<file path="config.mk">
export PLATFORM = asap7
export DESIGN_NAME = minitb_ahb_pipelined_master
export DESIGN_NICKNAME = d
export VERILOG_FILES = /design/src/rtl/minitb_ahb_pkg.sv /design/src/rtl/minitb_sync_fifo.sv /design/src/rtl/minitb_ahb_pipelined_master.sv
export SDC_FILE = /design/constraint.sdc
export NUM_CORES = 1
export LEC_CHECK = 0
export ABC_AREA = 1
export CAP_MARGIN = 20
export CORE_MARGIN = 1
export CORE_UTILIZATION = 39
export CORNER = TC
export CTS_CLUSTER_DIAMETER = 20
export DETAILED_ROUTE_END_ITERATION = 6
export DONT_BUFFER_PORTS = 1
export HOLD_SLACK_MARGIN = 6.0
export PLACE_DENSITY_LB_ADDON = 0.2
export SYNTH_ARGS = -nofsm -noshare
export SYNTH_HDL_FRONTEND = slang
export SYNTH_SLANG_ARGS = --single-unit
</file>
<file path="constraint.sdc">
# times in ps, capacitances in fF
create_clock -name hclk -period 760 [get_ports hclk]
set_input_delay 38 -clock hclk [delete_from_list [all_inputs] [get_ports hclk]]
set_output_delay 38 -clock hclk [all_outputs]
set_load 3 [all_outputs]
</file>
<file path="src/rtl/minitb_ahb_pkg.sv">
// Shared AHB-Lite types and constants for the miniTB pipelined master.
package minitb_ahb_pkg;

  typedef enum logic [1:0] {
    HTRANS_IDLE   = 2'b00,
    HTRANS_BUSY   = 2'b01,
    HTRANS_NONSEQ = 2'b10,
    HTRANS_SEQ    = 2'b11
  } htrans_t;

  localparam logic HRESP_OKAY  = 1'b0;
  localparam logic HRESP_ERROR = 1'b1;

  localparam logic [2:0] HSIZE_BYTE  = 3'd0;
  localparam logic [2:0] HSIZE_HALF  = 3'd1;
  localparam logic [2:0] HSIZE_WORD  = 3'd2;
  localparam logic [2:0] HSIZE_DWORD = 3'd3;

  typedef enum logic [1:0] {
    DP_NONE   = 2'd0,
    DP_ACTIVE = 2'd1,
    DP_ERR    = 2'd2
  } dp_state_t;

  // Command layout at the default 8-bit address / 32-bit data widths.
  localparam int CMD_ADDR_W = 8;
  localparam int CMD_DATA_W = 32;

  typedef struct packed {
    logic                  write;
    logic [2:0]            size;
    logic [CMD_ADDR_W-1:0] addr;
    logic [CMD_DATA_W-1:0] wdata;
  } ahb_cmd_t;

endpackage

</file>
<file path="src/rtl/minitb_sync_fifo.sv">
// Synchronous FIFO with head and next-after-head peek ports.
module minitb_sync_fifo #(
  parameter int WIDTH = 8,
  parameter int DEPTH = 4
) (
  input  logic                     clk,
  input  logic                     reset,
  input  logic                     push,
  input  logic [WIDTH-1:0]         push_data,
  input  logic                     pop,
  output logic [WIDTH-1:0]         head,
  output logic [WIDTH-1:0]         head_next,
  output logic                     full,
  output logic                     empty,
  output logic [$clog2(DEPTH):0]   count
);

  localparam int AW = $clog2(DEPTH);

  logic [WIDTH-1:0] mem [DEPTH];
  logic [AW-1:0]    wr_ptr;
  logic [AW-1:0]    rd_ptr;
  logic             do_push;
  logic             do_pop;

  assign empty     = (count == '0);
  assign full      = (count == (AW+1)'(DEPTH));
  assign do_pop    = pop && !empty;
  assign do_push   = push && (!full || do_pop);
  assign head      = mem[rd_ptr];
  assign head_next = mem[rd_ptr + AW'(1)];

  always_ff @(posedge clk) begin
    if (do_push) begin
      mem[wr_ptr] <= push_data;
    end
  end

  always_ff @(posedge clk) begin
    if (reset) begin
      wr_ptr <= '0;
      rd_ptr <= '0;
      count  <= '0;
    end else begin
      if (do_push) wr_ptr <= wr_ptr + AW'(1);
      if (do_pop)  rd_ptr <= rd_ptr + AW'(1);
      case ({do_push, do_pop})
        2'b10:   count <= count + (AW+1)'(1);
        2'b01:   count <= count - (AW+1)'(1);
        default: count <= count;
      endcase
    end
  end

endmodule

</file>
<file path="src/rtl/minitb_ahb_pipelined_master.sv">
// AHB-Lite master: queued commands issued as pipelined NONSEQ transfers
// with wait-state and two-cycle ERROR handling, one in-order response each.
module minitb_ahb_pipelined_master
  import minitb_ahb_pkg::*;
#(
  parameter int ADDR_WIDTH = 8,
  parameter int DATA_WIDTH = 32,
  parameter int CMD_DEPTH  = 4
) (
  input  logic                  hclk,
  input  logic                  hreset,
  input  logic                  cmd_valid,
  output logic                  cmd_ready,
  input  logic                  cmd_write,
  input  logic [ADDR_WIDTH-1:0] cmd_addr,
  input  logic [2:0]            cmd_size,
  input  logic [DATA_WIDTH-1:0] cmd_wdata,
  output logic [1:0]            htrans,
  output logic [ADDR_WIDTH-1:0] haddr,
  output logic                  hwrite,
  output logic [2:0]            hsize,
  output logic [DATA_WIDTH-1:0] hwdata,
  input  logic [DATA_WIDTH-1:0] hrdata,
  input  logic                  hready,
  input  logic                  hresp,
  output logic                  rsp_valid,
  output logic                  rsp_write,
  output logic [DATA_WIDTH-1:0] rsp_rdata,
  output logic                  rsp_error
);

  localparam int CW = $clog2(CMD_DEPTH);

  typedef struct packed {
    logic                  write;
    logic [2:0]            size;
    logic [ADDR_WIDTH-1:0] addr;
    logic [DATA_WIDTH-1:0] wdata;
  } cmd_t;

  cmd_t      cmd_in_s, head_s, head_next_s, next_cmd_s;
  logic      full_s, empty_s, push_s, accept_s;
  logic [CW:0] count_s;
  logic      complete_s, error_s, more_s;
  dp_state_t dp_state_r, dp_next_s;
  logic      dp_write_r;

  assign cmd_in_s  = {cmd_write, cmd_size, cmd_addr, cmd_wdata};
  assign cmd_ready = !full_s;
  assign push_s    = cmd_valid && cmd_ready;
  assign accept_s  = (htrans == HTRANS_NONSEQ) && hready;

  minitb_sync_fifo #(.WIDTH($bits(cmd_t)), .DEPTH(CMD_DEPTH)) u_cmd_fifo (
    .clk       (hclk),
    .reset     (hreset),
    .push      (push_s),
    .push_data (cmd_in_s),
    .pop       (accept_s),
    .head      (head_s),
    .head_next (head_next_s),
    .full      (full_s),
    .empty     (empty_s),
    .count     (count_s)
  );

  // Data-phase outcome and the command that owns the next address phase.
  always_comb begin
    complete_s = 1'b0;
    error_s    = 1'b0;
    dp_next_s  = dp_state_r;
    case (dp_state_r)
      DP_ACTIVE: begin
        if (hready) begin
          complete_s = 1'b1;
          error_s    = (hresp == HRESP_ERROR);
          dp_next_s  = DP_NONE;
        end else if (hresp == HRESP_ERROR) begin
          dp_next_s  = DP_ERR;
        end else begin
          dp_next_s  = DP_ACTIVE;
        end
      end
      DP_ERR: begin
        if (hready) begin
          complete_s = 1'b1;
          error_s    = 1'b1;
          dp_next_s  = DP_NONE;
        end else begin
          dp_next_s  = DP_ERR;
        end
      end
      default: dp_next_s = DP_NONE;
    endcase
    if (accept_s) dp_next_s = DP_ACTIVE;
    more_s     = accept_s ? (count_s > (CW+1)'(1)) : !empty_s;
    next_cmd_s = accept_s ? head_next_s : head_s;
  end

  always_ff @(posedge hclk) begin
    if (hreset) begin
      dp_state_r <= DP_NONE;
      dp_write_r <= 1'b0;
      htrans     <= HTRANS_IDLE;
      haddr      <= '0;
      hwrite     <= 1'b0;
      hsize      <= 3'd0;
      hwdata     <= '0;
      rsp_valid  <= 1'b0;
      rsp_write  <= 1'b0;
      rsp_rdata  <= '0;
      rsp_error  <= 1'b0;
    end else begin
      dp_state_r <= dp_next_s;
      if (accept_s) begin
        dp_write_r <= head_s.write;
        hwdata     <= head_s.write ? head_s.wdata : '0;
      end else if (complete_s) begin
        hwdata     <= '0;
      end
      rsp_valid <= complete_s;
      rsp_write <= complete_s && dp_write_r;
      rsp_error <= error_s;
      rsp_rdata <= (complete_s && !error_s && !dp_write_r) ? hrdata : '0;
      // An errored data phase cancels any pending address phase; a stalled one holds it.
      if (dp_next_s == DP_ERR) begin
        htrans <= HTRANS_IDLE;
      end else if ((htrans == HTRANS_NONSEQ) && !hready) begin
        htrans <= htrans;
      end else if (more_s) begin
        htrans <= HTRANS_NONSEQ;
        haddr  <= next_cmd_s.addr;
        hwrite <= next_cmd_s.write;
        hsize  <= next_cmd_s.size;
      end else begin
        htrans <= HTRANS_IDLE;
      end
    end
  end

endmodule

</file>
==> results of run 1 <==
[layout by cell type, fill, tap and decap left out]
| cell type | instances |
|---|---|
| OAI22x1 | 32 |
| OR2x2 | 1 |
| NOR2x1 | 115 |
| AND3x1 | 3 |
| BUFx10 | 3 |
| AO21x1 | 67 |
| BUFx4f | 3 |
| AND2x2 | 67 |
| AOI211x1 | 1 |
| BUFx24 | 2 |
| OR3x1 | 3 |
| TIELOx1 | 1 |
| AND2x4 | 1 |
| INVx1 | 233 |
| NOR3x1 | 25 |
| DFFHQNx2 | 1 |
| BUFx8 | 4 |
| OAI21x1 | 231 |
| NAND3x1 | 2 |
| OR4x1 | 1 |
| DFFHQNx1 | 266 |
| BUFx6f | 3 |
| OA21x2 | 5 |
| NAND2x2 | 1 |
| BUFx16f | 14 |
| XOR2x2 | 2 |
| INVx3 | 3 |
| CKINVDCx10 | 1 |
| XNOR2x2 | 2 |
| NOR2x2 | 2 |
| BUFx3 | 9 |
| BUFx2 | 365 |
| INVx2 | 3 |
| NAND2x1 | 260 |
| AOI21x1 | 88 |
| AO21x2 | 1 |
| DFFHQNx3 | 1 |
[critical path, cell delays in order (launching register included)]
cell,delay (ps)
DFFHQNx3,133
INVx3,103
NOR2x1,31
OAI21x1,24
AOI21x1,29
BUFx3,56
NAND2x1,26
AOI21x1,12
[layer usage]
layer	share of wire, %	GRT usage, %
M7	0	0
M2	44	19.8
M6	0	0
M3	46	15.4
M4	7.0	2.02
M5	2.7	1.50
[layout make-up]
class / instances / share of cell area, %
multi-input cells: 910 / 42.1
flip-flops and latches: 268 / 35.2
inverters: 238 / 4.73
tie cells: 1 / 0.0197
clock inverters: 2 / 0.190
well taps: 162 / 2.13
repair buffers: 376 / 12.6
clock buffers: 27 / 3.09
[cells in the mapped netlist]
master | n | area share [%]
OAI21x1 | 231 | 14
INVx1 | 233 | 5.3
NAND3x1 | 2 | 0.17
TIELOx1 | 1 | 0.023
XNOR2x2 | 2 | 0.17
OAI22x1 | 32 | 2.4
AOI211x1 | 1 | 0.091
BUFx12f | 9 | 1.2
AOI21x1 | 88 | 5.3
OR2x2 | 1 | 0.045
AND3x1 | 3 | 0.14
BUFx2 | 52 | 2.0
AND2x2 | 67 | 3.0
NOR2x1 | 115 | 5.2
NAND2x1 | 260 | 12
BUFx4f | 4 | 0.24
NOR2x2 | 2 | 0.15
AO21x1 | 68 | 3.1
DFFHQNx1 | 268 | 41
OR4x1 | 1 | 0.053
NAND2x2 | 1 | 0.076
INVx2 | 3 | 0.091
XOR2x2 | 2 | 0.17
NOR3x1 | 25 | 2.1
AND2x4 | 1 | 0.076
INVx3 | 2 | 0.076
OR3x1 | 3 | 0.14
OA21x2 | 5 | 0.27
BUFx3 | 20 | 0.91
BUFx6f | 13 | 0.99
[cells by family after synthesis]
| logic type | Yosys count |
|---|---|
| compound gates | 425 |
| flops | 268 |
| buf+inv | 336 |
| other cells | 1 |
| xor+xnor | 4 |
| simple gates | 481 |
[worst min-delay path by stage]
stage	endpoint
2_1_floorplan	rsp_rdata[10]
3_3_place_gp	rsp_rdata[10]
3_5_place_dp	hwdata[28]
4_1_cts	rsp_rdata[6]
5_1_grt	u_cmd_fifo.mem[3][23]
6_report	rsp_error
[per-stage QoR]
step / util [%] / worst slack (ps) / std cells / area, sq um
floorplan: - / 498 / 1515 / 192
global placement: 38.9 / 244 / 1591 / 188
detailed placement: 38.9 / 304 / 1592 / 188
global route: 45.9 / 268 / 1984 / 222
finish: 45.9 / 301 / 1984 / 222
CTS: 45.3 / 298 / 1947 / 220
[state kept, by name (all words and copies together) (netlist names), 2 cells and up, named ones only]
register,count
rsp_rdata,32
u_cmd_fifo.wr_ptr,2
dp_state_r,2
haddr,8
u_cmd_fifo.count,3
hwdata,32
u_cmd_fifo.rd_ptr,2
u_cmd_fifo.mem,176
hsize,3
[power groups by stage]
stage / combinational (mW) / sequential, mW / clock (mW)
final: 0.572 / 0.793 / 0.342
after global routing: 0.607 / 0.803 / 0.360
after CTS: 0.572 / 0.795 / 0.349
after detailed placement: 0.508 / 0.810 / 0
after global placement: 0.505 / 0.809 / 0
after floorplan: 0.493 / 0.792 / 0
==> flow_metrics.tcl, run 1 <==
set metrics [dict create \
    p_sw_share_pct 34.2 \
    drv_slew 0 \
    synth_comb_area_leader "compound AO/OA/AOI/OAI gates" \
    drive_gt1_share_pct 27.1 \
    ys_ff_latch 268 \
    antenna_left 0 \
    synthAdderAreaFrac_pct 0 \
    crit_end "hwdata[5]" \
    required_ps 833 \
    num_vias 12800 \
    power_mw 1.71 \
    worst_ep_arrival_time_ps 532 \
    cts_tree "built" \
    hold_depth 4 \
    slew_headroom_pct 11.5 \
    wl_m2_microns 1720 \
    post-route-period-util_pct 60.3 \
    startpoint_type "flop" \
    drt_iter0_drc 172 \
    min_from "hresp" \
    p_sw_uw 584 \
    hold_slack_ps 12.1 \
    grt-ovfl-total 0 \
    fmax_mhz 2180 \
    portBuffers 0 \
    cts_root_buf "BUFx8" \
    ys_seq_area_share_pct 40.6 \
    final-setup-viol-count 0 \
    die_h_microns 24.2 \
    syn_area_per_cell_sq_um 0.127 \
    maxCapViolations 0 \
    syn_nets 1596 \
    io_pins 163 \
    tightest_slew_ps 283 \
    place_congestion 0.544 \
    reg2reg_depth 7 \
    path_class "flop to flop" \
    p_leak_nw 190 \
    powerDensity_mw_per_mm2 7690 \
    synth_cell_type_count 30 \
    finClkSkew_ps 7.48 \
    clk_latency_ps 86 \
    dieArea_sq_um 586 \
    combPwrFrac_pct 33.5 \
    rsz0062_at_grt "no" \
    power_frac_clock_pct 20.0 \
    worstHoldPathType "input port to flop" \
    yosysWarnings 1 \
    hold_viol 0 \
    rrSetupSlack_ps 301 \
    cts_setup_buffers 0 \
    cts.clk_slew.worst_paths_ps 17 \
    rr_endpoint "hwdata[5]" \
    synth_compound_area_share_pct 25.2 \
    cts.sinks 268 \
    cts_htree_levels 1 \
    multi_input_area_sq_um 93.5 \
    wl_m4_microns 274 \
    wire_per_inst_microns 1.97 \
    nets 1893 \
    drc 0 \
    p_int_mw 1.12 \
    setup_tns_ps 0 \
    period_needed_ps 459 \
    ir_drop_mv 2.54 \
    drt_pass1_iterations 3 \
    grt_pass1_vias 11900 \
    grt_usage_pct 7.94 \
    clock_path_buffers 3 \
    grt_max_degree 89 \
    path_max_fanout 48 \
    syn_inst 1515 \
    n_antenna_cell 0 \
    dr_wl_m3_microns 1800 \
    cts_made_buffers 17 \
    dp_hpwl_microns 2340 \
    vias_per_cell 6.45 \
    wl_microns 3900 \
    syn_to_final_growth_pct 15.5 \
    start_util_pct 39.7 \
    grt_pass1_wl_microns 6110 \
    status "complete, no violations" \
    endpoint_kind "flop" \
    num_rows 81 \
    nFillCells 2452 \
    synth_area_sq_um 192 \
    die_w_microns 24.2 \
    postCtsHoldBufs 326 \
    synth-simple-area-share_pct 23.0 \
    synth_xor_area_share_pct 0.333 \
    p_seq_share_pct 46.5 \
    core-area_sq_um 484 \
    ff_latch_area_sq_um 78.2 \
]
Note: power is estimated with default switching activity, not from simulation.
==> inputs of run 2 (changes only) <==
==> constraint.sdc (replaced) <==
# times in ps, capacitances in fF
create_clock -name hclk -period 380 [get_ports hclk]
set_input_delay 19 -clock hclk [delete_from_list [all_inputs] [get_ports hclk]]
set_output_delay 19 -clock hclk [all_outputs]
set_load 3 [all_outputs]
==> flow_metrics.tcl, run 2 (synthesis results as in run 1) <==
set metrics [dict create \
    cts.clk_slew.worst_paths_ps 18 \
    dieArea_sq_um 586 \
    combPwrFrac_pct 35.1 \
    nFillCells 2430 \
    wl_microns 4110 \
    ir_drop_mv 5.09 \
    cts_setup_buffers 0 \
    clock_path_buffers 3 \
    setup_tns_ps 0 \
    grt_pass1_wl_microns 6130 \
    startpoint_type "flop" \
    p_seq_share_pct 45.7 \
    ff_latch_area_sq_um 78.2 \
    slew_headroom_pct 20.2 \
    grt_pass1_vias 12100 \
    drive_gt1_share_pct 33.4 \
    num_vias 13600 \
    core-area_sq_um 484 \
    grt_max_degree 94 \
    worst_ep_arrival_time_ps 429 \
    grt_util_m2_pct 19.5 \
    drt_iter0_drc 140 \
    path_max_fanout 24 \
    clk_latency_ps 89 \
    num_rows 81 \
    reg2reg_depth 9 \
    drv_slew 0 \
    worstHoldPathType "input port to flop" \
    wire_per_inst_microns 1.91 \
    cts_htree_levels 1 \
    endpoint_kind "flop" \
    n_antenna_cell 0 \
    largest_reg_flops 176 \
    io_pins 163 \
    cts.sinks 268 \
    p_sw_mw 1.19 \
    grt_usage_pct 7.99 \
    drt_pass1_iterations 4 \
    dp_hpwl_microns 2440 \
    top_regs "u_cmd_fifo.mem (176), hwdata (32), rsp_rdata (32)" \
    multi_input_area_sq_um 93.5 \
    final-setup-viol-count 0 \
    hold_depth 6 \
    p_leak_nw 209 \
    syn_to_final_growth_pct 22.3 \
    grt-ovfl-total 0 \
    finClkSkew_ps 9.82 \
    dp_slack_ps 55.6 \
    postCtsHoldBufs 328 \
    p_sw_share_pct 34.3 \
    rsz0062_at_grt "no" \
    period_needed_ps 358 \
    path_class "flop to flop" \
    nets 2064 \
    grt_use_m4_pct 2.37 \
    die_w_microns 24.2 \
    hold_viol 0 \
    cts_tree "built" \
    antenna_left 0 \
    required_ps 451 \
    maxCapViolations 0 \
    max_flop_register "u_cmd_fifo.mem" \
    power_frac_clock_pct 19.2 \
    powerDensity_mw_per_mm2 14700 \
    p_int_mw 2.28 \
    fin_ws_ps 22.1 \
    rrSetupSlack_ps 22 \
    portBuffers 0 \
    die_h_microns 24.2 \
    fmax_mhz 2790 \
    start_util_pct 39.7 \
    cts_root_buf "BUFx8" \
    tightest_slew_ps 255 \
    vias_per_cell 6.30 \
    final_cell_mix "518 x BUFx2, 266 x DFFHQNx1, 260 x NAND2x1, 233 x INVx1, 231 x OAI21x1" \
    cts_made_buffers 17 \
    grtUsagem3_pct 15.8 \
    place_congestion 0.543 \
    post-route-period-util_pct 94.2 \
    final_common_cell "BUFx2" \
    status "complete, no violations" \
    drc 0 \
    busiest_layer "M2" \
]
run 2: changes by cell type in the layout (fill, tap and decap cells not counted), sizes merged:
cell and delta:
BUF +169, INV +2
run 2: path summary, 6_finish.rpt:
path	to	startpoint
max	u_cmd_fifo.mem[3][6]	u_cmd_fifo.count[0]
min	u_cmd_fifo.mem[1][38]	cmd_addr[6]
max reg2reg	u_cmd_fifo.mem[3][6]	u_cmd_fifo.count[0]
min reg2reg	u_cmd_fifo.mem[2][31]	u_cmd_fifo.mem[2][31]
run 2: final cells by class:
cell class	count	area share, %
clock buffers	25	2.76
clock inverters	4	0.260
inverters	238	4.47
multi-input cells	910	39.7
flip-flops and latches	268	33.2
well taps	162	2.01
tie cells	1	0.0186
repair buffers	547	17.6
run 2: stage by stage:
| step | util, % | std cells | hold slack [ps] | power [mW] | area [sq um] |
|---|---|---|---|---|---|
| after floorplan | - | 1515 | 26.0 | 2.57 | 192 |
| after global placement | 39.3 | 1608 | 26.2 | 2.63 | 190 |
| after detailed placement | 39.3 | 1608 | 26.0 | 2.64 | 190 |
| after CTS | 45.7 | 1965 | -65.9 | 3.45 | 222 |
| after global routing | 48.6 | 2155 | 6.05 | 3.60 | 235 |
| final | 48.6 | 2155 | 10.5 | 3.47 | 235 |
run 2: layer usage:
layer / share of wire (%) / vias to the layer above / wire, microns
M5: 2.2 / 0 / 92
M6: 0 / 0 / 0
M4: 7.9 / 78 / 326
M1: - / 5644 / -
M3: 47 / 548 / 1940
M7: 0 / - / 0
M2: 43 / 7315 / 1750
run 2: worst max-delay path, stage by stage (launching register included):
cell and delay (ps):
DFFHQNx1 74, AND2x4 38, AOI21x1 31, NAND2x2 20, NOR2x2 49, BUFx6f 46
NAND2x1 15, BUFx2 23, OAI21x1 7, BUFx2 21
run 2: power by group through the flow:
stage	sequential (mW)	combinational [mW]	clock, mW
after floorplan	1.58	0.986	0
after global placement	1.61	1.02	0
after detailed placement	1.62	1.03	0
after CTS	1.59	1.19	0.682
after global routing	1.60	1.29	0.704
final	1.58	1.22	0.668
==> inputs of run 3 (changes only) <==
--- a/config.mk
+++ b/config.mk
@@ -5,7 +5,6 @@
 export SDC_FILE = /design/constraint.sdc
 export NUM_CORES = 1
 export LEC_CHECK = 0
-export ABC_AREA = 1
 export CAP_MARGIN = 20
 export CORE_MARGIN = 1
 export CORE_UTILIZATION = 39
==> flow_metrics.tcl, run 3 <==
set metrics [dict create \
    endpoint_kind "flop" \
    hold_depth 5 \
    top_regs "u_cmd_fifo.mem (176), hwdata (32), rsp_rdata (32)" \
    grt_pass1_wl_microns 6060 \
    synth_top_area_share_pct 44.8 \
    nets 1910 \
    syn_to_final_growth_pct 25.3 \
    antenna_left 0 \
    yosysWarnings 1 \
    place_congestion 0.522 \
    synth.largest_area_cell "DFFHQNx1" \
    powerDensity_mw_per_mm2 11200 \
    reg2reg_depth 8 \
    largest_reg_flops 176 \
    post-route-period-util_pct 90.5 \
    p_leak_nw 209 \
    worstHoldPathType "input port to flop" \
    core-area_sq_um 445 \
    max_flop_register "u_cmd_fifo.mem" \
    synthTopCellsByArea "DFFHQNx1 45%, AO21x1 7.7%, OA211x2 6.7%" \
    ys_ff_latch 268 \
    syn_nets 1441 \
    async_reset_ff_share_pct 0 \
    critPathTopFamily "simple AND/OR/NAND/NOR gates" \
    critPathMaxStageDelay_ps 75 \
    num_rows 78 \
    drv_slew 0 \
    num_vias 13400 \
    maxCapViolations 0 \
    wl_microns 4310 \
    wire_per_inst_microns 2.15 \
    cts.clk_slew.worst_paths_ps 16 \
    status "complete, no violations" \
    dieArea_sq_um 536 \
    cts_htree_levels 2 \
    die_w_microns 23.2 \
    synth.most_common_cell "DFFHQNx1" \
    portBuffers 0 \
    cts_root_buf "BUFx4" \
    drt_pass1_iterations 3 \
    clock_path_buffers 3 \
    finClkSkew_ps 6.82 \
    drc 0 \
    hold_viol 0 \
    worst_ep_arrival_time_ps 430 \
    grt-ovfl-total 0 \
    final_common_cell "BUFx2" \
    hold_end "u_cmd_fifo.count[1]" \
    ys_seq_area_share_pct 44.8 \
    vias_per_cell 6.68 \
    n_antenna_cell 0 \
    synth_cell_type_count 32 \
    final-setup-viol-count 0 \
    grt_max_degree 131 \
    path_common_cell "BUFx2" \
    path_class "flop to flop" \
    critPathSlowestCell "DFFHQNx1" \
    rrSetupSlack_ps 36 \
    required_ps 466 \
    dp_cells 1443 \
    cts_tree "built" \
    ir_drop_mv 3.80 \
    path_cells "XOR2x1, AND3x1, AND4x2, BUFx3, AND2x4, BUFx2, BUFx2, BUFx2" \
    drt_iter0_drc 263 \
    synth_commonest_cells "268 x DFFHQNx1, 175 x INVx1, 154 x AO21x1" \
    setup_tns_ps 0 \
    drive_gt1_share_pct 47.9 \
    cts_resized 0 \
    cts_made_buffers 34 \
    synthFlopType "DFFHQNx1" \
    period_needed_ps 344 \
    rr_endpoint "rsp_rdata[10]" \
    grt_usage_pct 8.82 \
    path_max_fanout 12 \
    die_h_microns 23.2 \
    cts.sinks 268 \
    clk_latency_ps 98 \
    dp_hpwl_microns 2380 \
    cts_setup_buffers 0 \
    reg2reg_from "dp_state_r[0]" \
    final_cell_mix "514 x BUFx2, 267 x DFFHQNx1, 175 x INVx1, 154 x AO21x1, 125 x NOR2x1" \
    start_util_pct 39.3 \
    layout.cells.non_filler 2010 \
    min_from "cmd_valid" \
    io_pins 163 \
    syn_inst 1360 \
    synth_area_sq_um 175 \
    slew_headroom_pct 29.0 \
    tightest_slew_ps 227 \
    syn_area_per_cell_sq_um 0.128 \
    crit_buf_inv 4 \
    startpoint_type "flop" \
    fmax_mhz 2910 \
    rsz0062_at_grt "no" \
    grt_pass1_vias 11500 \
]
-- run 3: per-stage QoR --
stage,hold WS (ps),utilization [%],setup WS (ps),power [mW],cell area [sq um]
after floorplan,24.6,-,126,1.57,175
after global placement,16.2,38.8,91.1,1.59,173
after detailed placement,16.1,38.8,88.2,1.60,173
after CTS,-67.5,45.9,64.7,2.44,204
after global routing,5.29,49.2,27.1,2.53,219
final,10.9,49.2,36.1,2.45,219
-- run 3: cell type report --
cell class              count  area [sq um]
fillers                  2265           226
clock inverters             1         0.102
flip-flops and latches    268          78.2
clock buffers              60          9.05
multi-input cells         807          78.4
tie cells                   1        0.0437
well taps                 156          4.55
repair buffers            538          40.4
inverters                 179          7.90
-- run 3: cells by family (layout without fill, tap and decap cells) --
| family | Yosys count | after routing | share of synthesized area, % |
|---|---|---|---|
| AOI/OAI and AO/OA | 398 | 398 | 23.1 |
| xor gates and xnor gates | 2 | 2 | 0.192 |
| buffers and inverters | 284 | 778 | 10.3 |
| DFF | 268 | 268 | 44.8 |
| other | 1 | 1 | 0.0251 |
| and+or+nand+nor | 407 | 407 | 21.6 |
-- run 3: timing repair --
action	4_1_cts	5_1_grt
setup endpoints to repair	0	0
hold buffers	304	202
hold endpoints to repair	268	204
-- run 3: worst max-delay path by stage --
stage / start / endpoint / slack [ps] / depth (start not counted)
2_1_floorplan: dp_state_r[0] / rsp_rdata[10] / 126 / 6
3_3_place_gp: flop / hwdata[9] / 91 / 6
3_5_place_dp: u_cmd_fifo.count[0] / u_cmd_fifo.mem[0][13] / 88 / 5
4_1_cts: u_cmd_fifo.count[0] / u_cmd_fifo.mem[0][16] / 65 / 7
5_1_grt: dp_state_r[0] / rsp_rdata[21] / 27 / 8
6_report: dp_state_r[0] / rsp_rdata[10] / 36 / 8
-- run 3: routing by layer --
metal / vias to the layer above / track usage (%) / routed length, microns
M1: 5400 / - / -
M2: 7242 / 21.3 / 1790
M3: 646 / 17.2 / 2020
M4: 130 / 2.69 / 361
M5: 0 / 1.89 / 137
M6: 0 / 0 / 0
M7: - / 0 / 0
-- run 3: tightest hold or removal path, delay by kind of cell --
family | cells | cell delay, ps
buf+inv | 2 | 43
simple gates | 1 | 18
compound gates | 2 | 40
-- run 3: power by group --
group	switching [mW]	internal, mW	leakage [nW]
sequential	0.0842	1.08	60.5
combinational	0.225	0.313	136
clock	0.309	0.444	12.2
total	0.618	1.83	209
